Note: the PDK is modified. The flow below ran on IHP SG13G2 with a modified .lib file, in which the cells' delays, pin capacitances and power were randomly rescaled. The results are therefore not those of the original IHP SG13G2. The other PDK files (.lef, .gds, wire RC) are unchanged.

--- src/rtl/decim_pkg.sv ---
// Shared defaults and helpers for the I/Q power-of-two decimator.
package decim_pkg;

  localparam int DEF_DW           = 16;
  localparam int DEF_MAX_DEC_LOG2 = 4;
  localparam int DEF_ACCW         = DEF_DW + DEF_MAX_DEC_LOG2;

  // Requested log2 factor limited to what the accumulator can hold.
  function automatic int unsigned clamp_k(input int unsigned k_in,
                                          input int unsigned max_k = DEF_MAX_DEC_LOG2);
    return (k_in > max_k) ? max_k : k_in;
  endfunction

endpackage

--- src/rtl/decim_lane.sv ---
// One decimator lane: boxcar accumulator, pick/average select, rounding
// shift and output register. Frame position comes from the top level.
module decim_lane #(
  parameter int DW    = 16,
  parameter int ACCW  = 20,
  parameter int LOG2W = 3
) (
  input  logic                    clk_120m,
  input  logic                    rst_n,
  input  logic                    i_valid,
  input  logic                    i_first,
  input  logic                    i_last,
  input  logic                    i_sync,
  input  logic [LOG2W-1:0]        i_k,
  input  logic                    i_avg,
  input  logic signed [DW-1:0]    i_din,
  output logic signed [DW-1:0]    o_dout
);

  logic signed [ACCW-1:0] r_acc;
  logic signed [ACCW-1:0] w_ext;
  logic signed [ACCW-1:0] w_sum;
  logic signed [ACCW-1:0] w_rnd;
  logic signed [ACCW-1:0] w_res;

  always_comb begin
    w_ext = ACCW'(i_din);
    w_sum = i_first ? w_ext : (r_acc + w_ext);
    // Half-LSB bias before the shift; zero for k=0 so the sample passes through.
    w_rnd = (i_k == '0) ? '0 : (ACCW'(1) <<< (i_k - LOG2W'(1)));
    w_res = (w_sum + w_rnd) >>> i_k;
  end

  always_ff @(posedge clk_120m or negedge rst_n) begin
    if (!rst_n) begin
      r_acc  <= '0;
      o_dout <= '0;
    end else begin
      if (i_valid) begin
        r_acc <= w_sum;
      end else if (i_sync) begin
        r_acc <= '0;
      end
      if (i_last) begin
        o_dout <= i_avg ? w_res[DW-1:0] : i_din;
      end
    end
  end

endmodule

--- src/rtl/decim_iq_cfg.sv ---
// Runtime power-of-two I/Q decimator (pick or rounded boxcar average) with
// frame sync, valid gaps and a one-cycle output strobe.
module decim_iq_cfg
  import decim_pkg::*;
#(
  parameter int DW           = DEF_DW,
  parameter int MAX_DEC_LOG2 = DEF_MAX_DEC_LOG2,
  parameter int LOG2W        = 3
) (
  input  logic                  clk_120m,
  input  logic                  rst_n,
  input  logic                  in_valid,
  input  logic signed [DW-1:0]  data_ddc_I,
  input  logic signed [DW-1:0]  data_ddc_Q,
  input  logic [LOG2W-1:0]      dec_log2,
  input  logic                  avg_en,
  input  logic                  sync,
  output logic                  out_valid,
  output logic signed [DW-1:0]  data_I,
  output logic signed [DW-1:0]  data_Q
);

  localparam int ACCW = DW + MAX_DEC_LOG2;
  localparam int CNTW = MAX_DEC_LOG2;

  logic [CNTW-1:0]  r_cnt;
  logic [LOG2W-1:0] r_k;
  logic             r_avg;
  logic             r_out_valid;

  logic [LOG2W-1:0] w_k_cfg;
  logic [LOG2W-1:0] w_k;
  logic             w_avg;
  logic             w_load;
  logic [CNTW-1:0]  w_cnt;
  logic [CNTW-1:0]  w_last_idx;
  logic             w_first;
  logic             w_last;

  // Config is taken at frame start, so the starting sample already uses it.
  always_comb begin
    w_k_cfg    = LOG2W'(clamp_k(32'(dec_log2), MAX_DEC_LOG2));
    w_load     = sync | (in_valid & (r_cnt == '0));
    w_k        = w_load ? w_k_cfg : r_k;
    w_avg      = w_load ? avg_en : r_avg;
    w_cnt      = sync ? '0 : r_cnt;
    w_last_idx = CNTW'((32'd1 << w_k) - 32'd1);
    w_first    = in_valid & (w_cnt == '0);
    w_last     = in_valid & (w_cnt == w_last_idx);
  end

  always_ff @(posedge clk_120m or negedge rst_n) begin
    if (!rst_n) begin
      r_cnt       <= '0;
      r_k         <= '0;
      r_avg       <= 1'b0;
      r_out_valid <= 1'b0;
    end else begin
      r_out_valid <= w_last;
      if (w_load) begin
        r_k   <= w_k_cfg;
        r_avg <= avg_en;
      end
      if (in_valid) begin
        r_cnt <= w_last ? '0 : (w_cnt + CNTW'(1));
      end else if (sync) begin
        r_cnt <= '0;
      end
    end
  end

  decim_lane #(.DW(DW), .ACCW(ACCW), .LOG2W(LOG2W)) u_lane_i (
    .clk_120m (clk_120m),
    .rst_n    (rst_n),
    .i_valid  (in_valid),
    .i_first  (w_first),
    .i_last   (w_last),
    .i_sync   (sync),
    .i_k      (w_k),
    .i_avg    (w_avg),
    .i_din    (data_ddc_I),
    .o_dout   (data_I)
  );

  decim_lane #(.DW(DW), .ACCW(ACCW), .LOG2W(LOG2W)) u_lane_q (
    .clk_120m (clk_120m),
    .rst_n    (rst_n),
    .i_valid  (in_valid),
    .i_first  (w_first),
    .i_last   (w_last),
    .i_sync   (sync),
    .i_k      (w_k),
    .i_avg    (w_avg),
    .i_din    (data_ddc_Q),
    .o_dout   (data_Q)
  );

  assign out_valid = r_out_valid;

endmodule
--- config.mk ---
export PLATFORM = ihp-sg13g2
export DESIGN_NAME = decim_iq_cfg
export DESIGN_NICKNAME = d
export VERILOG_FILES = /design/src/rtl/decim_pkg.sv /design/src/rtl/decim_lane.sv /design/src/rtl/decim_iq_cfg.sv
export SDC_FILE = /design/constraint.sdc
export NUM_CORES = 1
export LEC_CHECK = 0
export ABC_CLOCK_PERIOD_IN_PS = 3200
export BUFFER_PORTS_ARGS = -buffer_cell sg13g2_buf_2
export CAP_MARGIN = 10
export CORE_UTILIZATION = 29
export DETAILED_ROUTE_END_ITERATION = 6
export GPL_TIMING_DRIVEN = 0
export LIB_FILES = /design/modified/sg13g2_stdcell_typ_1p20V_25C.lib
export SLEW_MARGIN = 20
export SYNTH_ARGS = -nofsm -noshare
export SYNTH_HDL_FRONTEND = slang
export SYNTH_SLANG_ARGS = --single-unit
--- constraint.sdc ---
create_clock -name clk_120m -period 3.2 [get_ports clk_120m]
set_input_delay 0.48 -clock clk_120m [delete_from_list [all_inputs] [get_ports clk_120m]]
set_output_delay 0.48 -clock clk_120m [all_outputs]
set_load 0.02 [all_outputs]
--- ihp-sg13g2_excerpts/config.mk ---
# Some lines of ihp-sg13g2/config.mk
# The design's config.mk overrides what is set with ?=.
export DONT_USE_CELLS += \
sg13g2_lgcp_1 \
sg13g2_sighold \
sg13g2_slgcp_1 \
sg13g2_dfrbp_2
export IO_PLACER_V ?= Metal2
export IO_PLACER_H ?= Metal3
export MIN_ROUTING_LAYER    ?= Metal2
export MAX_ROUTING_LAYER    ?= Metal5
--- ihp-sg13g2_excerpts/tech.lef ---
# Some lines of ihp-sg13g2/lef/sg13g2_tech.lef
LAYER Metal1
  TYPE ROUTING ;
  DIRECTION HORIZONTAL ;
  PITCH 0.42 ;
  WIDTH 0.16 ;
END Metal1
LAYER Metal2
  TYPE ROUTING ;
  DIRECTION VERTICAL ;
  PITCH 0.48 ;
  WIDTH 0.20 ;
END Metal2
LAYER Metal3
  TYPE ROUTING ;
  DIRECTION HORIZONTAL ;
  PITCH 0.42 ;
  WIDTH 0.20 ;
END Metal3
LAYER Metal4
  TYPE ROUTING ;
  DIRECTION VERTICAL ;
  PITCH 0.48 ;
  WIDTH 0.20 ;
END Metal4
LAYER Metal5
  TYPE ROUTING ;
  DIRECTION HORIZONTAL ;
  PITCH 0.42 ;
  WIDTH 0.20 ;
END Metal5
# Some lines of ihp-sg13g2/lef/sg13g2_stdcell.lef
SITE CoreSite
  CLASS CORE ;
  SIZE 0.48 BY 3.78 ;
END CoreSite
--- ihp-sg13g2_excerpts/setRC.tcl ---
# Some lines of ihp-sg13g2/setRC.tcl
# Resistance in kohm and capacitance in pF, per um of wire. Final timing uses extracted values instead.
set_layer_rc -layer Metal2 -resistance 2.53519E-03 -capacitance 1.69121E-04
set_layer_rc -layer Metal3 -resistance 1.54329E-03 -capacitance 1.82832E-04
set_layer_rc -layer Metal4 -resistance 6.31424E-04 -capacitance 1.66454E-04
set_layer_rc -layer Metal5 -resistance 6.84051E-04 -capacitance 8.57431E-05
set_wire_rc -signal -resistance 2.07259E-03 -capacitance 1.73072E-04
set_wire_rc -clock -resistance 2.48603E-03 -capacitance 1.44812E-04
--- ihp-sg13g2_excerpts/modified/cells.lib ---
/* Modified .lib (not the original IHP SG13G2 values) */
/* Excerpt of the modified library that the flow read. It holds, for a selection of cell families,
   the type with the most instances after synthesis of run 1. It also covers part of the worst setup
   path after layout of run 1. Some of that path's arcs have their delay table, with only the index
   points near the path's slews and loads. Where several tables fit an arc's edges, the slowest sets
   its delay; tables that set no delay on this path are left out. Further tables are examples, with
   their first few index points only. Everything else is left out. */
/* /design/modified/sg13g2_stdcell_typ_1p20V_25C.lib (modified) */
library (sg13g2_stdcell_typ_1p20V_25C) {
  delay_model : table_lookup;
  capacitive_load_unit (1,pf);
  leakage_power_unit : "1pW";
  time_unit : "1ns";
  voltage_unit : "1V";
  nom_voltage : 1.2;
  power_lut_template (POWER_7x7ds1) {
    variable_1 : input_transition_time;
    variable_2 : total_output_net_capacitance;
  }
  lu_table_template (TIMING_DELAY_7x7ds1) {
    variable_1 : input_net_transition;
    variable_2 : total_output_net_capacitance;
  }
  power_lut_template (passive_POWER_7x1ds1) {
    variable_1 : input_transition_time;
  }
  cell (sg13g2_a21oi_1) {
    area : 9.072;
    cell_leakage_power : 70.9757;
    pin (Y) {
      direction : "output";
      function : "!((A1*A2)+B1)";
      timing () {
        related_pin : "B1";
        timing_sense : negative_unate;
        timing_type : combinational;
        when : "(A1 * !A2)";
        cell_rise (TIMING_DELAY_7x7ds1) {
          index_1 ("0.0186, 0.0966, 0.174");
          index_2 ("0.001, 0.0234, 0.039");
          values ( \
            "0.0243385, 0.0978351, 0.147653", \
            "0.0393108, 0.117215, 0.16717", \
            "0.0484345, 0.135698, 0.186173" \
          );
        }
      }
    }
    pin (A1) {
      direction : "input";
      capacitance : 0.00301392;
      rise_capacitance : 0.00298592;
      fall_capacitance : 0.00304192;
    }
    pin (A2) {
      direction : "input";
      capacitance : 0.00304949;
      rise_capacitance : 0.00309582;
      fall_capacitance : 0.00300316;
    }
    pin (B1) {
      direction : "input";
      capacitance : 0.00287829;
      rise_capacitance : 0.0029488;
      fall_capacitance : 0.00280779;
    }
  }
  cell (sg13g2_and2_1) {
    area : 9.072;
    cell_leakage_power : 85.3182;
    pin (X) {
      direction : "output";
      function : "(A*B)";
      timing () {
        related_pin : "A";
        timing_sense : positive_unate;
        timing_type : combinational;
        cell_rise (TIMING_DELAY_7x7ds1) {
          index_1 ("0.0186, 0.0966, 0.174");
          index_2 ("0.001, 0.0234, 0.039");
          values ( \
            "0.0643086, 0.13103, 0.173421", \
            "0.0955326, 0.163198, 0.205516", \
            "0.116023, 0.184489, 0.227027" \
          );
        }
      }
    }
    pin (A) {
      direction : "input";
      capacitance : 0.00246628;
      rise_capacitance : 0.00246804;
      fall_capacitance : 0.00246452;
    }
    pin (B) {
      direction : "input";
      capacitance : 0.00246004;
      rise_capacitance : 0.00251181;
      fall_capacitance : 0.00240826;
    }
  }
  cell (sg13g2_buf_1) {
    area : 7.2576;
    cell_leakage_power : 87.1504;
    pin (X) {
      direction : "output";
      function : "A";
      timing () {
        related_pin : "A";
        timing_sense : positive_unate;
        timing_type : combinational;
        cell_rise (TIMING_DELAY_7x7ds1) {
          index_1 ("0.0186, 0.0966, 0.174");
          index_2 ("0.0234, 0.039, 0.0648, 0.108");
          values ( \
            "0.0818736, 0.112813, 0.163881, 0.249188", \
            "0.105952, 0.136941, 0.18793, 0.273367", \
            "0.121253, 0.152184, 0.203258, 0.288581" \
          );
        }
      }
    }
    pin (A) {
      direction : "input";
      capacitance : 0.00183335;
      rise_capacitance : 0.00185711;
      fall_capacitance : 0.00180958;
    }
  }
  cell (sg13g2_dfrbpq_1) {
    area : 48.9888;
    cell_leakage_power : 336.941;
    pin (Q) {
      direction : "output";
      function : "IQ";
      timing () {
        related_pin : "CLK";
        timing_sense : non_unate;
        timing_type : rising_edge;
        cell_rise (TIMING_DELAY_7x7ds1) {
          index_1 ("0.0186, 0.0966");
          index_2 ("0.001, 0.0234");
          values ( \
            "0.134428, 0.190538", \
            "0.166739, 0.223344" \
          );
        }
      }
    }
    pin (CLK) {
      direction : "input";
      capacitance : 0.00191108;
      rise_capacitance : 0.00204885;
      fall_capacitance : 0.00175034;
      internal_power () {
        rise_power (passive_POWER_7x1ds1) {
          index_1 ("0.0186, 0.0966, 0.174");
          values ( \
            "0.00972118, 0.00938124, 0.00940447" \
          );
        }
      }
    }
    pin (D) {
      direction : "input";
      capacitance : 0.000979538;
      rise_capacitance : 0.000972576;
      fall_capacitance : 0.000986507;
    }
    pin (RESET_B) {
      direction : "input";
      capacitance : 0.0035098;
      rise_capacitance : 0.00351665;
      fall_capacitance : 0.00350408;
    }
    ff (IQ,IQN) {
      clear : "RESET_B'";
      clocked_on : "CLK";
      next_state : "D";
    }
  }
  cell (sg13g2_inv_1) {
    area : 5.4432;
    cell_leakage_power : 30.2415;
    pin (Y) {
      direction : "output";
      function : "!(A)";
      timing () {
        related_pin : "A";
        timing_sense : negative_unate;
        timing_type : combinational;
        cell_rise (TIMING_DELAY_7x7ds1) {
          index_1 ("0.0186, 0.0966");
          index_2 ("0.001, 0.0234, 0.039");
          values ( \
            "0.0108993, 0.0449954, 0.0679126", \
            "0.0211117, 0.0675109, 0.0913413" \
          );
        }
      }
    }
    pin (A) {
      direction : "input";
      capacitance : 0.00266673;
      rise_capacitance : 0.00271486;
      fall_capacitance : 0.00261861;
    }
  }
  cell (sg13g2_mux2_1) {
    area : 18.144;
    cell_leakage_power : 123.169;
    pin (X) {
      direction : "output";
      function : "(!S*A0)+(S*A1)";
      timing () {
        related_pin : "A0";
        timing_sense : positive_unate;
        timing_type : combinational;
        cell_rise (TIMING_DELAY_7x7ds1) {
          index_1 ("0.0186, 0.0966");
          index_2 ("0.001, 0.0234");
          values ( \
            "0.0419918, 0.0795274", \
            "0.0608677, 0.0985802" \
          );
        }
      }
    }
    pin (A0) {
      direction : "input";
      capacitance : 0.002002;
      rise_capacitance : 0.00203257;
      fall_capacitance : 0.00197142;
    }
    pin (A1) {
      direction : "input";
      capacitance : 0.00207692;
      rise_capacitance : 0.00210737;
      fall_capacitance : 0.00204647;
    }
    pin (S) {
      direction : "input";
      capacitance : 0.00363622;
      rise_capacitance : 0.00366954;
      fall_capacitance : 0.0036029;
    }
  }
  cell (sg13g2_nand2_1) {
    area : 7.2576;
    cell_leakage_power : 56.8719;
    pin (Y) {
      direction : "output";
      function : "!(A*B)";
      timing () {
        related_pin : "A";
        timing_sense : negative_unate;
        timing_type : combinational;
        cell_rise (TIMING_DELAY_7x7ds1) {
          index_1 ("0.0186, 0.0966, 0.174");
          index_2 ("0.001, 0.0234");
          values ( \
            "0.0131764, 0.050379", \
            "0.0253492, 0.0751175", \
            "0.031424, 0.0947186" \
          );
        }
      }
      internal_power () {
        related_pin : "B";
        rise_power (POWER_7x7ds1) {
          index_1 ("0.0186, 0.0966");
          index_2 ("0.001, 0.0234, 0.039");
          values ( \
            "0.00268541, 0.00288852, 0.00285454", \
            "0.0024754, 0.00270112, 0.00270827" \
          );
        }
      }
    }
    pin (A) {
      direction : "input";
      capacitance : 0.00216445;
      rise_capacitance : 0.00219573;
      fall_capacitance : 0.00213317;
    }
    pin (B) {
      direction : "input";
      capacitance : 0.00223359;
      rise_capacitance : 0.00232202;
      fall_capacitance : 0.00214515;
    }
  }
  cell (sg13g2_nor2_1) {
    area : 7.2576;
    cell_leakage_power : 68.8265;
    pin (Y) {
      direction : "output";
      function : "!(A+B)";
      timing () {
        related_pin : "B";
        timing_sense : negative_unate;
        timing_type : combinational;
        cell_fall (TIMING_DELAY_7x7ds1) {
          index_1 ("0.0186, 0.0966, 0.174, 0.3294");
          index_2 ("0.001, 0.0234, 0.039");
          values ( \
            "0.017551, 0.0589925, 0.0865688", \
            "0.0345572, 0.0958248, 0.125753", \
            "0.0436349, 0.123326, 0.15855", \
            "0.0550954, 0.164447, 0.209845" \
          );
        }
      }
    }
    pin (A) {
      direction : "input";
      capacitance : 0.00261498;
      rise_capacitance : 0.00259047;
      fall_capacitance : 0.00263949;
    }
    pin (B) {
      direction : "input";
      capacitance : 0.00251039;
      rise_capacitance : 0.00257378;
      fall_capacitance : 0.00244699;
    }
  }
  cell (sg13g2_o21ai_1) {
    area : 9.072;
    cell_leakage_power : 70.9184;
    pin (Y) {
      direction : "output";
      function : "!((A1+A2)*B1)";
      timing () {
        related_pin : "A2";
        timing_sense : negative_unate;
        timing_type : combinational;
        cell_rise (TIMING_DELAY_7x7ds1) {
          index_1 ("0.0186, 0.0966, 0.174");
          index_2 ("0.001, 0.0234, 0.039");
          values ( \
            "0.0497112, 0.183909, 0.275176", \
            "0.0747128, 0.214193, 0.305759", \
            "0.0922607, 0.243776, 0.335713" \
          );
        }
      }
      internal_power () {
        related_pin : "B1";
        rise_power (POWER_7x7ds1) {
          index_1 ("0.0186, 0.0966, 0.174");
          index_2 ("0.001, 0.0234, 0.039");
          values ( \
            "0.00160531, 0.00209212, 0.00208489", \
            "0.00145993, 0.00186839, 0.00190533", \
            "0.00160048, 0.00173127, 0.00186052" \
          );
        }
      }
    }
    pin (A1) {
      direction : "input";
      capacitance : 0.00310183;
      rise_capacitance : 0.00318705;
      fall_capacitance : 0.00301661;
    }
    pin (A2) {
      direction : "input";
      capacitance : 0.00307335;
      rise_capacitance : 0.00324534;
      fall_capacitance : 0.00290137;
    }
    pin (B1) {
      direction : "input";
      capacitance : 0.00295286;
      rise_capacitance : 0.00303565;
      fall_capacitance : 0.00287007;
    }
  }
  cell (sg13g2_or2_1) {
    area : 9.072;
    cell_leakage_power : 56.2985;
    pin (X) {
      direction : "output";
      function : "(A+B)";
      timing () {
        related_pin : "B";
        timing_sense : positive_unate;
        timing_type : combinational;
        cell_rise (TIMING_DELAY_7x7ds1) {
          index_1 ("0.0966, 0.174, 0.3294");
          index_2 ("0.001, 0.0234");
          values ( \
            "0.085501, 0.15116", \
            "0.106715, 0.173208", \
            "0.136048, 0.205976" \
          );
        }
      }
    }
    pin (A) {
      direction : "input";
      capacitance : 0.00190094;
      rise_capacitance : 0.00189366;
      fall_capacitance : 0.00190821;
    }
    pin (B) {
      direction : "input";
      capacitance : 0.00176878;
      rise_capacitance : 0.0018087;
      fall_capacitance : 0.00172886;
    }
  }
  cell (sg13g2_xnor2_1) {
    area : 14.5152;
    cell_leakage_power : 105.174;
    pin (Y) {
      direction : "output";
      function : "!(A^B)";
      timing () {
        related_pin : "A";
        timing_sense : non_unate;
        timing_type : combinational;
        cell_rise (TIMING_DELAY_7x7ds1) {
          index_1 ("0.0186, 0.0966");
          index_2 ("0.001, 0.0234");
          values ( \
            "0.042429, 0.145404", \
            "0.0639115, 0.170495" \
          );
        }
      }
    }
    pin (A) {
      direction : "input";
      capacitance : 0.00399147;
      rise_capacitance : 0.00401504;
      fall_capacitance : 0.00396791;
    }
    pin (B) {
      direction : "input";
      capacitance : 0.0036127;
      rise_capacitance : 0.00362782;
      fall_capacitance : 0.00359758;
    }
  }
}
# results with the modified .lib
# Word level (Yosys, flattened, before mapping)
# Index checks and enable logic that the tools add are counted.
# classes
reduce_logical	4
n_addsub	7
bitwise_logic	4
shifts	4
n_eq_ne	1
order_cmp	1
n_mux	14
# op_table
cell	n
20-bit two-way mux	6
20-bit by 16-bit adder with 20-bit output	2
20-bit adder	2
20-bit by 3-bit >>> shifter with 16-bit output	2
16-bit two-way mux	2
1-bit by 3-bit <<< shifter with 20-bit output (first input constant)	1
4-bit two-way mux	3
4-bit logical NOT	2
3-bit two-way mux	2
4-bit by 1-bit adder with 4-bit output (second input constant)	1
4-bit equality test	1
1-bit by 3-bit << shifter with 4-bit output (first input constant)	1
4-bit by 1-bit subtractor with 4-bit output (second input constant)	1
1-bit AND	3
3-bit greater-than comparator (second input constant)	1
3-bit logical NOT	1
3-bit by 1-bit subtractor with 3-bit output (second input constant)	1
2-bit nonzero test	1
1-bit two-way mux	1
1-bit OR	1
# word_totals
in_bits	40
ff_bits	81
word_cells	43

# Logic depth before layout (Yosys ltp)
# Gate-level depths: netlist of run 1.
# logic_depth
depth_word	10
ltp_mapped	22
depth_no_buf	15

# Modules after synthesis
# A second synthesis of run 1 with hierarchy kept.
# hier_totals
hier_cells	1581
area_unflattened_um2	19017.4
# modules_own_cells
mod	area_each_um2	n_inst	cells_per_inst	seq_area_each_um2
decim_lane (u_lane_q)	9109.6	1	762	1763.6
decim_lane (u_lane_i)	8773.8	1	746	1763.6
decim_iq_cfg	1134.0	1	73	440.9

# Least setup slack after synthesis of run 1
# OpenSTA, ideal clock, no wires.
# synth_timing
kind	input -> register
start	in data_ddc_I[3]
end	reg u_lane_i.o_dout[15]
arrival_time_ps	2028
path_slack_ps	1073
setup_ps	99
path_stages	20
required_time_ps	3101
cell_sequence	buf_8 -> nor2_1 -> or4_1 -> buf_4 -> and4_1 -> nor4_1 -> xnor2_1 -> and2_1 -> or4_1 -> buf_4 -> a221oi_1 -> buf_4 -> and4_1 -> buf_8 -> nand3_1 -> buf_4 -> xor2_1 -> o21ai_1 -> a21oi_1 -> nand2b_1
# synth_between
elab_chain_len	5
# synth_lines
item	line	source
start: declaration	decim_iq_cfg.sv:13	input logic signed [DW-1:0] data_ddc_I,
20-bit by 16-bit adder with 20-bit output	decim_lane.sv:28	w_sum = i_first ? w_ext : (r_acc + w_ext);
20-bit two-way mux (*)	decim_lane.sv:28	
20-bit adder (*)	decim_lane.sv:31	w_res = (w_sum + w_rnd) >>> i_k;
20-bit by 3-bit >>> shifter with 16-bit output (*)	decim_lane.sv:31	
16-bit two-way mux (*)	decim_lane.sv:45	o_dout <= i_avg ? w_res[DW-1:0] : i_din;
end signal: assignment	decim_lane.sv:45	
end: declaration	decim_lane.sv:17	output logic signed [DW-1:0] o_dout
# Mark *: on every way between the ends. The rest lies on a longest branch, timed or not.
# A chain may end at the register's enable or synchronous reset.

# Final worst setup path of run 1
# layout_timing
start	reg r_cnt[2]
end	reg u_lane_i.o_dout[12]
# layout_between
elab_chain_len	10
# layout_lines
item	line	source
start: declaration	decim_iq_cfg.sv:26	logic [CNTW-1:0] r_cnt;
start signal: assignment	decim_iq_cfg.sv:65	r_cnt <= w_last ? '0 : (w_cnt + CNTW'(1));
4-bit logical NOT	decim_iq_cfg.sv:43	w_load = sync | (in_valid & (r_cnt == '0));
1-bit AND	decim_iq_cfg.sv:43	
1-bit OR	decim_iq_cfg.sv:43	
3-bit two-way mux	--	
3-bit by 1-bit subtractor with 3-bit output	decim_lane.sv:30	w_rnd = (i_k == '0) ? '0 : (ACCW'(1) <<< (i_k - LOG2W'(1)));
1-bit by 3-bit <<< shifter with 20-bit output	decim_lane.sv:30	
20-bit two-way mux	decim_lane.sv:30	
20-bit adder	decim_lane.sv:31	
20-bit by 3-bit >>> shifter with 16-bit output	decim_lane.sv:31	
16-bit two-way mux	decim_lane.sv:45	
# Several ways; a longest one is shown, not always the timed one.

# The excerpt's cells in the synthesized netlist of run 1
# synth_cells_by_type
lib_cell	n	total_area_um2
o21ai_1	131	1188.4
nand2_1	121	878.2
buf_1	119	863.7
nor2_1	109	791.1
inv_1	96	522.5
a21oi_1	93	843.7
dfrbpq_1	81	3968.1
xnor2_1	54	783.8
and2_1	45	408.2
mux2_1	34	616.9
or2_1	27	244.9
types not in the excerpt (24)	500	5934.1
total	1410	17043.7

# Worst setup path after layout of run 1, arc by arc
# Extracted parasitics: loads include the wires, and delays are computed at the effective capacitance, not at the whole load.
# layout_path_start
kind	register -> register
launch_clk_at_ns	0.1843
# layout_path_arcs
lib_cell	pins	edges	wire_delay_in_ns	input_slew_ns	fanout	load_cap_pF	arc_delay_ns
dfrbpq_1	CLK -> Q	rise -> rise	0.0000	0.0171	1	0.0052	0.1444
buf_4	A -> X	rise -> rise	0.0001	0.0278	2	0.0072	0.0574
buf_1	A -> X	rise -> rise	0.0001	0.0179	8	0.0345	0.1033
nor4_2	C -> Y	rise -> fall	0.0006	0.1037	3	0.0166	0.0661
o21ai_1	A2 -> Y	fall -> rise	0.0001	0.0444	1	0.0028	0.0690
buf_2	A -> X	rise -> rise	0.0000	0.0573	6	0.0386	0.0936
buf_2	A -> X	rise -> rise	0.0010	0.0626	3	0.0276	0.0835
buf_1	A -> X	rise -> rise	0.0002	0.0470	8	0.0643	0.1704
buf_2	A -> X	rise -> rise	0.0010	0.1887	3	0.0459	0.1354
buf_1	A -> X	rise -> rise	0.0006	0.0739	8	0.0624	0.1745
buf_2	A -> X	rise -> rise	0.0012	0.1833	3	0.0343	0.1221
buf_1	A -> X	rise -> rise	0.0001	0.0583	8	0.0554	0.1565
buf_1	A -> X	rise -> rise	0.0005	0.1635	3	0.0446	0.1607
buf_1	A -> X	rise -> rise	0.0007	0.1328	8	0.0472	0.1594
buf_1	A -> X	rise -> rise	0.0016	0.1401	3	0.0297	0.1266
buf_1	A -> X	rise -> rise	0.0003	0.0904	8	0.0438	0.1442
nor2_1	B -> Y	rise -> fall	0.0007	0.1303	2	0.0071	0.0575
a21o_1	B1 -> X	fall -> fall	0.0000	0.0386	1	0.0047	0.0601
a21oi_1	B1 -> Y	fall -> rise	0.0000	0.0175	8	0.0373	0.1415
or2_1	B -> X	rise -> rise	0.0007	0.1788	1	0.0047	0.1187
o21ai_1	A2 -> Y	rise -> fall	0.0000	0.0352	1	0.0035	0.0470
a21oi_1	B1 -> Y	fall -> rise	0.0000	0.0342	3	0.0182	0.0844
a22oi_1	A2 -> Y	rise -> fall	0.0002	0.0950	1	0.0038	0.0499
o21ai_1	A1 -> Y	fall -> rise	0.0000	0.0368	1	0.0024	0.0710
# layout_path_end
arrival_time_ns	2.7914
required_time_ns	3.2743
path_slack_ns	0.4829

# results with the modified .lib
==> key figures, run 1 <==
Run status
  • Status: complete, but fails checks
  • Failing checks: max-fanout violations

GRT
  • Grt Metal3 use: 0.141
  • GR Overflow Total: 0
  • Initial antenna violation count: 0
  • First-pass GRT wire length: between 70000 and 80000 µm
  • GR Layer Usage Metal2: 0.210
  • Largest net degree at the start of global routing: 17
  • Vias in the first global route: approximately 11k
  • GR Metal4 Demand/Resource: 0.00711
  • All-Layer GR Usage: 0.0876
  • Global route hottest layer: Metal2

Yosys
  • Syn Area/Cell: between 10 and 15 µm²
  • Post-Syn Instances: 1410
  • Syn_nets: around 1.5k
  • Ys flop type: dfrbpq_1
  • Register area share after synthesis: 0.233
  • #FFs+latches synth: 81
  • Mapped cell area: roughly 17000 µm²
  • Distinct cell type count after synthesis: 35
  • Synth warn: 1

CTS
  • Worst-Skew Late Latency: 0.19 ns
  • Resized Gates After CTS: 0
  • CTS tree: built
  • Number of CTS-inserted buffers: 17
  • Post-CTS Setup Inserts: 0
  • Reg clk slew, reported paths: 0.02 ns
  • H-tree Lvls: 4
  • Clock buffer depth: 2
  • Root buffer cell: buf_8
  • Hold buffer count at cts: 0
  • Clock sink count: 81

Flow run
  • MaxCap Viol Count: 0

Worst setup path
  • Worst stage delay on the critical path: roughly 0.17 ns
  • Most Frequent Cell on Critical Path: buf_1
  • CP max FO: 8
  • CP bufs+invs: 13
  • CP Capture Type: register
  • Worst endpoint data arrival time: 2.79 ns
  • CP Launch Type: register
  • Crit Path Category: register to register
  • Required @ worst endpoint: 3.27 ns
  • CP Cell Sequence: buf_4 > buf_1 > nor4_2 > o21ai_1 > buf_2 > buf_2 > buf_1 > buf_2 > buf_1 > buf_2 > buf_1 > buf_1 > buf_1 > buf_1 > buf_1 > nor2_1 > a21o_1 > a21oi_1 > or2_1 > o21ai_1 > a21oi_1 > a22oi_1 > o21ai_1
  • Delay-heaviest family, CP: buffers and inverters
  • Slowest CP cell: buf_1

Timing
  • Hold WS: between 0.2 and 0.25 ns
  • Period utilization: 0.849
  • Final Hold Viols: 0
  • Worst Max-Slew Pin Slew: around 0.34 ns
  • Rel. slew slack: 0.864
  • Post-route worst setup slack: 0.483 ns
  • Max-slew violation count: 0
  • Final setup violation count: 0
  • Max Freq: approximately 0.37 GHz
  • Minimum clock period after layout: ~2.7 ns
  • Setup_tns: 0 ns
  • Max-fanout violation count: 1
  • Clock skew: between 0.004 and 0.005 ns
  • RSZ-0062 raised after global routing: no

Layout
  • Fin nets: 1620
  • Share of layout cells above drive strength 1: 0.0917
  • Most common cell after layout, fill and taps aside: buf_1
  • Most frequent cells in the layout: buf_1, o21ai_1, nand2_1, nor2_1, inv_1
  • N_diodes: 0
  • Filler cell count: approximately 4k
  • Syn-to-layout area delta: 12.1%

Floorplan
  • Initial core utilization: 0.296
  • Die Ht: ~280 µm
  • Io pins: 73
  • Tapcells: 0
  • Rows: 63
  • Chip Width: approximately 280 µm
  • Placeable Area: slightly below 60000 µm²
  • DIE AREA: 77000 µm²

Power
  • Leak Pwr: about 2300 nW
  • PD cells: 308 nW/µm²
  • Maximum vdd ir drop: slightly below 0.007 V

Hold path
  • HP Class: register to register

Drt
  • Starting DRT DRC Count: around 960
  • Antenna Violating Nets Remaining: 0
  • Vias: ~11k
  • Metal2 wire length: 24100 µm
  • Drt total wl: just over 50000 µm
  • WL Metal3: 23300 µm
  • DRC viols: 0
  • Drt first pass iters: 5
  • Metal4 WL: between 4000 and 5000 µm
  • DR vias/cell: roughly 7
  • WL/cell: 32.6 µm

Placed design
  • Placer congestion estimate: about 0.48
  • Dpl hpwl: 42000 µm
  • Port-buffer cells: 48
  • Pre-CTS setup slack: a little over 0.3 ns
-- worst min-delay path, cell delays in order (launching register included) --
cell and delay, ns:
dfrbpq_1 0.15, inv_1 0.02, a22oi_1 0.03
-- area by class of cell --
type,instances,area [µm²],area share
multi-input combinational,1059,10900,0.571
sequential,81,3970,0.208
buffer,174,1640,0.0856
timing repair buffer,151,1180,0.0619
clock buffer,32,885,0.0463
inverter,96,523,0.0273
-- flip-flops by register name, indices dropped and copies added (netlist names) --
signal	cells
r_cnt	4
u_lane_i.o_dout	16
u_lane_q.o_dout	16
u_lane_i.r_acc	20
out_valid	1
u_lane_q.r_acc	20
r_k	3
r_avg	1
-- kinds of logic after synthesis --
logic type,synth area share
xor gates and xnor gates,0.0613
AOI/OAI and AO/OA,0.246
and+or+nand+nor,0.295
buffers and inverters,0.127
DFF,0.233
muxes,0.0384
-- final timing paths --
check	start	to	slack, ns	cells past startpoint
worst max-delay path	r_cnt[2]	u_lane_i.o_dout[12]	0.48	23
worst min-delay path	u_lane_i.o_dout[3]	u_lane_i.o_dout[3]	0.22	2
worst max register to register	r_cnt[2]	u_lane_i.o_dout[12]	0.48	23
worst min register to register	u_lane_i.o_dout[3]	u_lane_i.o_dout[3]	0.22	2
max in group asynchronous	rst_n	u_lane_q.o_dout[3]	2.14	5
min in group asynchronous	rst_n	u_lane_i.r_acc[2]	0.54	2
-- cell usage after synthesis (46+ instances only) --
master	count	area [µm²]
nor3_1	46	417
a221oi_1	58	842
xnor2_1	54	784
nand2_1	121	878
a21oi_1	93	844
inv_1	96	523
o21ai_1	131	1190
buf_1	119	864
a22oi_1	69	749
dfrbpq_1	81	3970
nand3_1	54	490
nor2_1	109	791
-- stage by stage --
step                area [µm²]   util  power, mW  std cells
floorplan                17000      -       3.80       1410
global placement         17500  0.303       4.53       1458
detailed placement       18200  0.316       4.69       1561
CTS                      19100  0.332       5.85       1593
global route             19100  0.332       6.24       1593
finish                   19100  0.332       5.89       1593
-- metal layers --
| metal | vias to the layer above | share of wire |
|---|---|---|
| Metal1 | 5320 | - |
| Metal2 | 5276 | 0.46 |
| Metal3 | 575 | 0.45 |
| Metal4 | 20 | 0.085 |
| Metal5 | - | 0.0028 |
-- power by group --
group          total [mW]  switching, mW  internal (mW)
registers            1.76          0.144           1.61
clock network        1.15          0.329          0.814
logic                2.98           1.67           1.31
total                5.89           2.14           3.74
(Power assumes the default switching activity.)
==> run 2: changes to the inputs <==
--- a/config.mk
+++ b/config.mk
@@ -5,7 +5,8 @@
 export SDC_FILE = /design/constraint.sdc
 export NUM_CORES = 1
 export LEC_CHECK = 0
-export ABC_CLOCK_PERIOD_IN_PS = 3200
+export ABC_AREA = 1
+export ABC_CLOCK_PERIOD_IN_PS = 2200
 export BUFFER_PORTS_ARGS = -buffer_cell sg13g2_buf_2
 export CAP_MARGIN = 10
 export CORE_UTILIZATION = 29
==> constraint.sdc (replaced) <==
create_clock -name clk_120m -period 2.2 [get_ports clk_120m]
set_input_delay 0.33 -clock clk_120m [delete_from_list [all_inputs] [get_ports clk_120m]]
set_output_delay 0.33 -clock clk_120m [all_outputs]
set_load 0.02 [all_outputs]
# results with the modified .lib
==> run 2 against run 1 <==
The run still ends with max-fanout violations unresolved. Synthesized cell count decreased by 9.6%. Cell count decreased by 9.4%. Sequential share of layout area increased by 4.1 points. Clock-buffer cell count unchanged. Area after synthesis decreased by 18%. Design area decreased by 16%. Flip-flop and latch count unchanged. Non-clock buffer count decreased by 127. Critical path depth increased by 7. Core utilization increased by 0.66 points.
==> key figures, run 2 <==
Timing
  • Max-slew violation count: 0 (unchanged)
  • Max Freq: slightly below 0.5 GHz
  • Final setup violation count: 0 (unchanged)
  • Rel. slew slack: 0.913 (was 0.864)
  • RSZ-0062 raised after global routing: no (unchanged)
  • Minimum clock period after layout: 2.06 ns
  • Max-fanout violation count: 1 (unchanged)
  • Post-route worst setup slack: 0.144 ns (was 0.483 ns)
  • Worst Max-Slew Pin Slew: 0.219 ns (was 0.340 ns)
  • Clock skew: 0.00433 ns (was 0.00454 ns)
  • Final Hold Viols: 0 (unchanged)
  • Period utilization: 0.934

Yosys
  • Count leader, synth: nand2_1 (was o21ai_1)
  • Register area share after synthesis: 0.284 (was 0.233)
  • #FFs+latches synth: 81 (unchanged)
  • Syn Area/Cell: 11.0 µm² (was 12.1 µm²)
  • Top post-synthesis cells by count: nand2_1, inv_1, nand3_1 (was o21ai_1, nand2_1, buf_1)
  • Distinct cell type count after synthesis: 30 (was 35)
  • Ys flop type: dfrbpq_1 (unchanged)
  • Top cell type's share of synthesized area: 0.284 (was 0.233)
  • Mapped cell area: 14000 µm² (was 17000 µm²)
  • Cells taking the most area after synthesis: dfrbpq_1, nand2_1, nand3_1 (was dfrbpq_1, o21ai_1, nand2_1)
  • Post-Syn Instances: 1275 (was 1410)
  • Synth warn: 1 (unchanged)
  • Area leader, netlist: dfrbpq_1 (unchanged)
  • Syn_nets: 1315 (was 1450)

Drt
  • Drt first pass iters: 5 (unchanged)
  • DR vias/cell: 5.98 (was 7.03)
  • DRC viols: 0 (unchanged)
  • Starting DRT DRC Count: 556 (was 958)
  • Drt total wl: 38400 µm (was 51900 µm)
  • WL/cell: 26.6 µm (was 32.6 µm)
  • Antenna Violating Nets Remaining: 0 (unchanged)
  • Vias: 8626 (was 11.2k)

Worst setup path
  • Worst endpoint data arrival time: 2.14 ns (was 2.79 ns)
  • CP Capture Type: register (unchanged)
  • Slowest CP cell: buf_1 (unchanged)
  • CP bufs+invs: 16 (was 13)
  • Most Frequent Cell on Critical Path: buf_1 (unchanged)
  • FF-to-FF Start: r_cnt[3] (was r_cnt[2])
  • Required @ worst endpoint: 2.29 ns (was 3.27 ns)
  • Delay-heaviest family, CP: buffers and inverters (unchanged)
  • Reg2reg setup slack: 0.30 ns (was 0.48 ns)
  • R2R depth: 28 (was 23)
  • Crit Path Category: input pin to register (was register to register)
  • CP Launch Type: input pin (was register)
  • Worst stage delay on the critical path: 0.15 ns (was 0.17 ns)
  • Worst r2r dst: u_lane_i.o_dout[13] (was u_lane_i.o_dout[12])
  • CP max FO: 8 (unchanged)

Placed design
  • Dpl hpwl: 31700 µm (was 42000 µm)
  • Post-DP Area: 15100 µm² (was 18200 µm²)
  • Placer congestion estimate: 0.475 (was 0.485)
  • Pre-CTS setup slack: -0.0294 ns (was 0.307 ns)
  • Port-buffer cells: 70 (was 48)

Layout
  • Syn-to-layout area delta: 14.3% (was 12.1%)
  • Most common cell after layout, fill and taps aside: nand2_1 (was buf_1)
  • Fin nets: 1470 (was 1620)
  • N_diodes: 0 (unchanged)
  • Final Cell Area: 16000 µm² (was 19100 µm²)
  • Most frequent cells in the layout: nand2_1, inv_1, nand3_1, buf_1, a21oi_1 (was buf_1, o21ai_1, nand2_1, nor2_1, inv_1)
  • Regs by FF count: u_lane_i.r_acc (20), u_lane_q.r_acc (20) (unchanged)
  • Share of layout cells above drive strength 1: 0.126 (was 0.0917)

Floorplan
  • Io pins: 73 (unchanged)
  • Placeable Area: 47300 µm² (was 57600 µm²)
  • Die Ht: 255 µm (was 277 µm)
  • DIE AREA: 64900 µm² (was 77000 µm²)
  • Initial core utilization: 0.296 (about the same)
  • Rows: 57 (was 63)
  • Tapcells: 0 (unchanged)
  • Chip Width: 255 µm (was 277 µm)

Power
  • Maximum vdd ir drop: 0.00754 V (was 0.00692 V)
  • PD cells: 449 nW/µm² (was 308 nW/µm²)
  • Total design power: 7.19 mW (was 5.89 mW)
  • Leak Pwr: 1850 nW (was 2290 nW)

CTS
  • H-tree Lvls: 4 (unchanged)
  • Worst-Skew Late Latency: 0.19 ns (about the same)
  • Resized Gates After CTS: 0 (unchanged)
  • CTS tree: built (unchanged)
  • Hold buffer count at cts: 0 (unchanged)
  • Number of CTS-inserted buffers: 17 (unchanged)
  • Clock sink count: 81 (unchanged)
  • Clock buffer depth: 2 (unchanged)
  • Root buffer cell: buf_8 (unchanged)
  • Post-CTS Setup Inserts: 0 (unchanged)
  • Reg clk slew, reported paths: 0.02 ns (about the same)

Hold path
  • WHS Path Cells: 2 (unchanged)
  • Hold endpoint: u_lane_i.o_dout[1] (was u_lane_i.o_dout[3])
  • Worst Hold Launch: u_lane_i.o_dout[1] (was u_lane_i.o_dout[3])
  • HP Class: register to register (unchanged)

GRT
  • All-Layer GR Usage: 0.0780 (was 0.0876)
  • Initial antenna violation count: 0 (unchanged)
  • Largest net degree at the start of global routing: 17 (unchanged)
  • Vias in the first global route: 8356 (was 10.6k)
  • GR Overflow Total: 0 (unchanged)
  • First-pass GRT wire length: 57100 µm (was 77100 µm)

Run status
  • Failing checks: max-fanout violations (unchanged)
  • Status: complete, but fails checks (unchanged)

Flow run
  • MaxCap Viol Count: 0 (unchanged)
-- run 2: cell count changes after synthesis, moves of 46 or more --
cell / change
buf_1: -71
nand3_1: +76
a221oi_1: -55
nand2_1: +255
nor3_1: -46
nor2_1: -65
inv_1: +70
a22oi_1: -61
-- run 2: worst max path at each step --
stage / start / depth (start not counted) / end
after floorplan: in_valid / 36 / u_lane_q.o_dout[15]
after global placement: in_valid / 36 / u_lane_q.o_dout[15]
after detailed placement: in_valid / 30 / u_lane_i.o_dout[13]
after CTS: in_valid / 30 / u_lane_i.o_dout[13]
after global routing: in_valid / 30 / u_lane_i.o_dout[13]
final: in_valid / 30 / u_lane_i.o_dout[13]
-- run 2: report_power, final --
| part | internal (mW) | switching (mW) |
|---|---|---|
| sequential | 2.31 | 0.149 |
| clock | 1.18 | 0.458 |
| combinational | 1.33 | 1.76 |
-- run 2: through the flow --
stage	util	hold slack (ns)	instances	setup TNS, ns
CTS	0.338	0.210	1443	0
detailed placement	0.320	0.205	1411	-0.0902
floorplan	-	0.212	1275	0
global placement	0.309	0.202	1345	0
global route	0.338	0.222	1443	0
finish	0.338	0.211	1443	0
-- run 2: area by class of cell --
class	instances	area, µm²
sequential	81	3970
inverter	180	1020
buffer	62	595
multi-input combinational	952	8410
fill	3275	31300
clock buffer	32	885
timing repair buffer	136	1110
-- run 2: worst register-to-register path, delay by kind of cell (launching register included) --
family	cells	stage delay, ns
AND/OR/NAND/NOR	14	0.61
buffers and inverters	13	0.97
AO/OA/AOI/OAI	1	0.06
flip-flops	1	0.17
-- run 2: logic make-up after synthesis --
group | share of synthesized area
and+or+nand+nor | 0.393
buffers and inverters | 0.115
muxes | 0.00519
xor gates and xnor gates | 0.0456
AOI/OAI and AO/OA | 0.157
DFF | 0.284
-- run 2: routing by layer --
| metal | vias to the layer above | GRT usage | wire length, µm |
|---|---|---|---|
| Metal5 | - | 0 | 85 |
| Metal1 | 4439 | - | - |
| Metal2 | 3888 | 0.188 | 18900 |
| Metal4 | 6 | 0.00520 | 2200 |
| Metal3 | 293 | 0.126 | 17300 |
==> run 3: changes to the inputs <==
--- a/config.mk
+++ b/config.mk
@@ -13,6 +13,7 @@
 export DETAILED_ROUTE_END_ITERATION = 6
 export GPL_TIMING_DRIVEN = 0
 export LIB_FILES = /design/modified/sg13g2_stdcell_typ_1p20V_25C.lib
+export RECOVER_POWER = 50
 export SLEW_MARGIN = 20
 export SYNTH_ARGS = -nofsm -noshare
 export SYNTH_HDL_FRONTEND = slang
# results with the modified .lib
==> run 3 against run 2 <==
The flow still finishes with violations (max-fanout violations). Non-clock buffer count did not move. Hold slack worse by 0.00078 ns. Register-to-register slack is essentially flat. Global-route usage did not move. Fmax shrank 0.27%. Highest routed layer unchanged.
==> key figures, run 3 (synthesized netlist as in run 2, its figures left out) <==
Drt
  • Antenna Violating Nets Remaining: 0 (unchanged)
  • WL Metal3: 17300 µm (about the same)
  • Metal2 wire length: 19000 µm (was 18900 µm)
  • WL/cell: 26.7 µm (was 26.6 µm)
  • DR vias/cell: 6.02 (was 5.98)
  • Metal4 WL: 2210 µm (was 2200 µm)
  • Starting DRT DRC Count: 608 (was 556)
  • Drt total wl: 38500 µm (was 38400 µm)
  • Top sig layer: Metal5 (unchanged)
  • Drt first pass iters: 5 (unchanged)
  • Vias: 8694 (was 8626)
  • DRC viols: 0 (unchanged)

Worst setup path
  • R2R depth: 28 (unchanged)
  • CP Capture Type: register (unchanged)
  • CP bufs+invs: 16 (unchanged)
  • Most Frequent Cell on Critical Path: buf_1 (unchanged)
  • CP Launch Type: input pin (unchanged)
  • Required @ worst endpoint: 2.29 ns (about the same)
  • Crit Path Category: input pin to register (unchanged)
  • FF-to-FF Start: r_cnt[3] (unchanged)
  • Reg2reg setup slack: 0.30 ns (about the same)
  • Worst stage delay on the critical path: 0.15 ns (about the same)
  • CP max FO: 8 (unchanged)
  • Worst r2r dst: u_lane_i.o_dout[13] (unchanged)
  • Delay-heaviest family, CP: buffers and inverters (unchanged)
  • Worst endpoint data arrival time: 2.15 ns (was 2.14 ns)
  • Slowest CP cell: buf_1 (unchanged)

CTS
  • H-tree Lvls: 4 (unchanged)
  • Reg clk slew, reported paths: 0.02 ns (about the same)
  • Number of CTS-inserted buffers: 17 (unchanged)
  • Root buffer cell: buf_8 (unchanged)
  • Worst-Skew Late Latency: 0.19 ns (about the same)
  • Resized Gates After CTS: 0 (unchanged)
  • Post-CTS Setup Inserts: 0 (unchanged)
  • Hold buffer count at cts: 0 (unchanged)
  • Clock buffer depth: 2 (unchanged)
  • Clock sink count: 81 (unchanged)
  • CTS tree: built (unchanged)

Placed design
  • Port-buffer cells: 70 (unchanged)
  • Placed insts: 1411 (unchanged)
  • Dpl hpwl: 31700 µm (unchanged)
  • Placer congestion estimate: 0.475 (unchanged)
  • Pre-CTS setup slack: -0.0294 ns (unchanged)

Hold path
  • HP Class: register to register (unchanged)
  • Hold endpoint: u_lane_q.o_dout[10] (was u_lane_i.o_dout[1])
  • WHS Path Cells: 2 (unchanged)
  • Worst Hold Launch: u_lane_q.o_dout[10] (was u_lane_i.o_dout[1])

Floorplan
  • Die Ht: 255 µm (unchanged)
  • Initial core utilization: 0.296 (unchanged)
  • DIE AREA: 64900 µm² (unchanged)
  • Io pins: 73 (unchanged)
  • Tapcells: 0 (unchanged)
  • Chip Width: 255 µm (unchanged)
  • Placeable Area: 47300 µm² (unchanged)
  • Rows: 57 (unchanged)

Layout
  • Final std cells w/o fill: 1443 (unchanged)
  • Most common cell after layout, fill and taps aside: nand2_1 (unchanged)
  • Regs by FF count: u_lane_i.r_acc (20), u_lane_q.r_acc (20) (unchanged)
  • Share of layout cells above drive strength 1: 0.107 (was 0.126)
  • Fin nets: 1470 (unchanged)
  • Footprint of the multi-input gates: 8410 µm² (about the same)
  • Filler cell count: 3284 (was 3275)
  • N_diodes: 0 (unchanged)
  • Most frequent cells in the layout: nand2_1, inv_1, buf_1, nand3_1, a21oi_1 (was nand2_1, inv_1, nand3_1, buf_1, a21oi_1)
  • Syn-to-layout area delta: 13.9% (was 14.3%)
  • Register area: 3970 µm² (unchanged)

Timing
  • Rel. slew slack: 0.910 (was 0.913)
  • Max-slew violation count: 0 (unchanged)
  • Period utilization: 0.937 (was 0.934)
  • Post-route worst setup slack: 0.139 ns (was 0.144 ns)
  • Worst Max-Slew Pin Slew: 0.226 ns (was 0.219 ns)
  • Clock skew: 0.00470 ns (was 0.00433 ns)
  • Setup_tns: 0 ns (unchanged)
  • Max-fanout violation count: 1 (unchanged)
  • Minimum clock period after layout: 2.06 ns (about the same)
  • Final Hold Viols: 0 (unchanged)
  • Final setup violation count: 0 (unchanged)
  • RSZ-0062 raised after global routing: no (unchanged)
  • Max Freq: 0.485 GHz (was 0.486 GHz)

GRT
  • All-Layer GR Usage: 0.0780 (unchanged)
  • GR Overflow Total: 0 (unchanged)
  • First-pass GRT wire length: 57100 µm (unchanged)
  • Largest net degree at the start of global routing: 17 (unchanged)
  • Initial antenna violation count: 0 (unchanged)
  • Vias in the first global route: 8356 (unchanged)

Run status
  • Failing checks: max-fanout violations (unchanged)
  • Status: complete, but fails checks (unchanged)

Power
  • Leak Pwr: 1850 nW (about the same)
  • PD cells: 448 nW/µm² (was 449 nW/µm²)
  • Total design power: 7.14 mW (was 7.19 mW)
  • Maximum vdd ir drop: 0.00753 V (was 0.00754 V)

Flow run
  • MaxCap Viol Count: 0 (unchanged)
## run 3: cell count changes in the layout (fill, tap and decap cells not counted)
cell    before  now
buf_1      114  141
buf_2       87   60
nor2_1      44   45
nor2_2       8    7
## run 3: how the worst max path moves through the flow
stage              from                   to  slack (ns)  cells after the start
4_1_cts        in_valid  u_lane_i.o_dout[13]        0.17                     30
5_1_grt        in_valid  u_lane_i.o_dout[13]        0.02                     30
6_report       in_valid  u_lane_i.o_dout[13]        0.14                     30
3_3_place_gp   in_valid  u_lane_q.o_dout[15]        0.33                     36
2_1_floorplan  in_valid  u_lane_q.o_dout[15]        0.60                     36
3_5_place_dp   in_valid  u_lane_i.o_dout[13]       -0.03                     30
## run 3: layer usage
metal,up-vias,track usage
Metal1,4436,-
Metal4,14,0.00520
Metal2,3914,0.188
Metal3,330,0.126
Metal5,-,0
## run 3: area by class of cell
type                    count  share of cell area
plain buffers              62              0.0373
clock buffers              32              0.0555
inverters                 180              0.0637
multi-input cells         952               0.528
flip-flops and latches     81               0.249
repair buffers            136              0.0668
## run 3: stage by stage
step	utilization	hold WS (ns)	cell area (µm²)
floorplan	-	0.212	14000
global placement	0.309	0.202	14600
detailed placement	0.320	0.205	15100
CTS	0.338	0.210	16000
global route	0.337	0.222	15900
finish	0.337	0.210	15900
## run 3: tightest hold or removal path: cells and delay by family, from the launching register on
kind / cells / cell delay [ns]
DFF: 1 / 0.14
buffers and inverters: 1 / 0.02
AOI/OAI and AO/OA: 1 / 0.02
## run 3: report_power, final
part / internal [mW] / total (mW) / switching, mW
Combinational: 1.29 / 3.04 / 1.76
Sequential: 2.31 / 2.45 / 0.146
Clock: 1.18 / 1.64 / 0.460
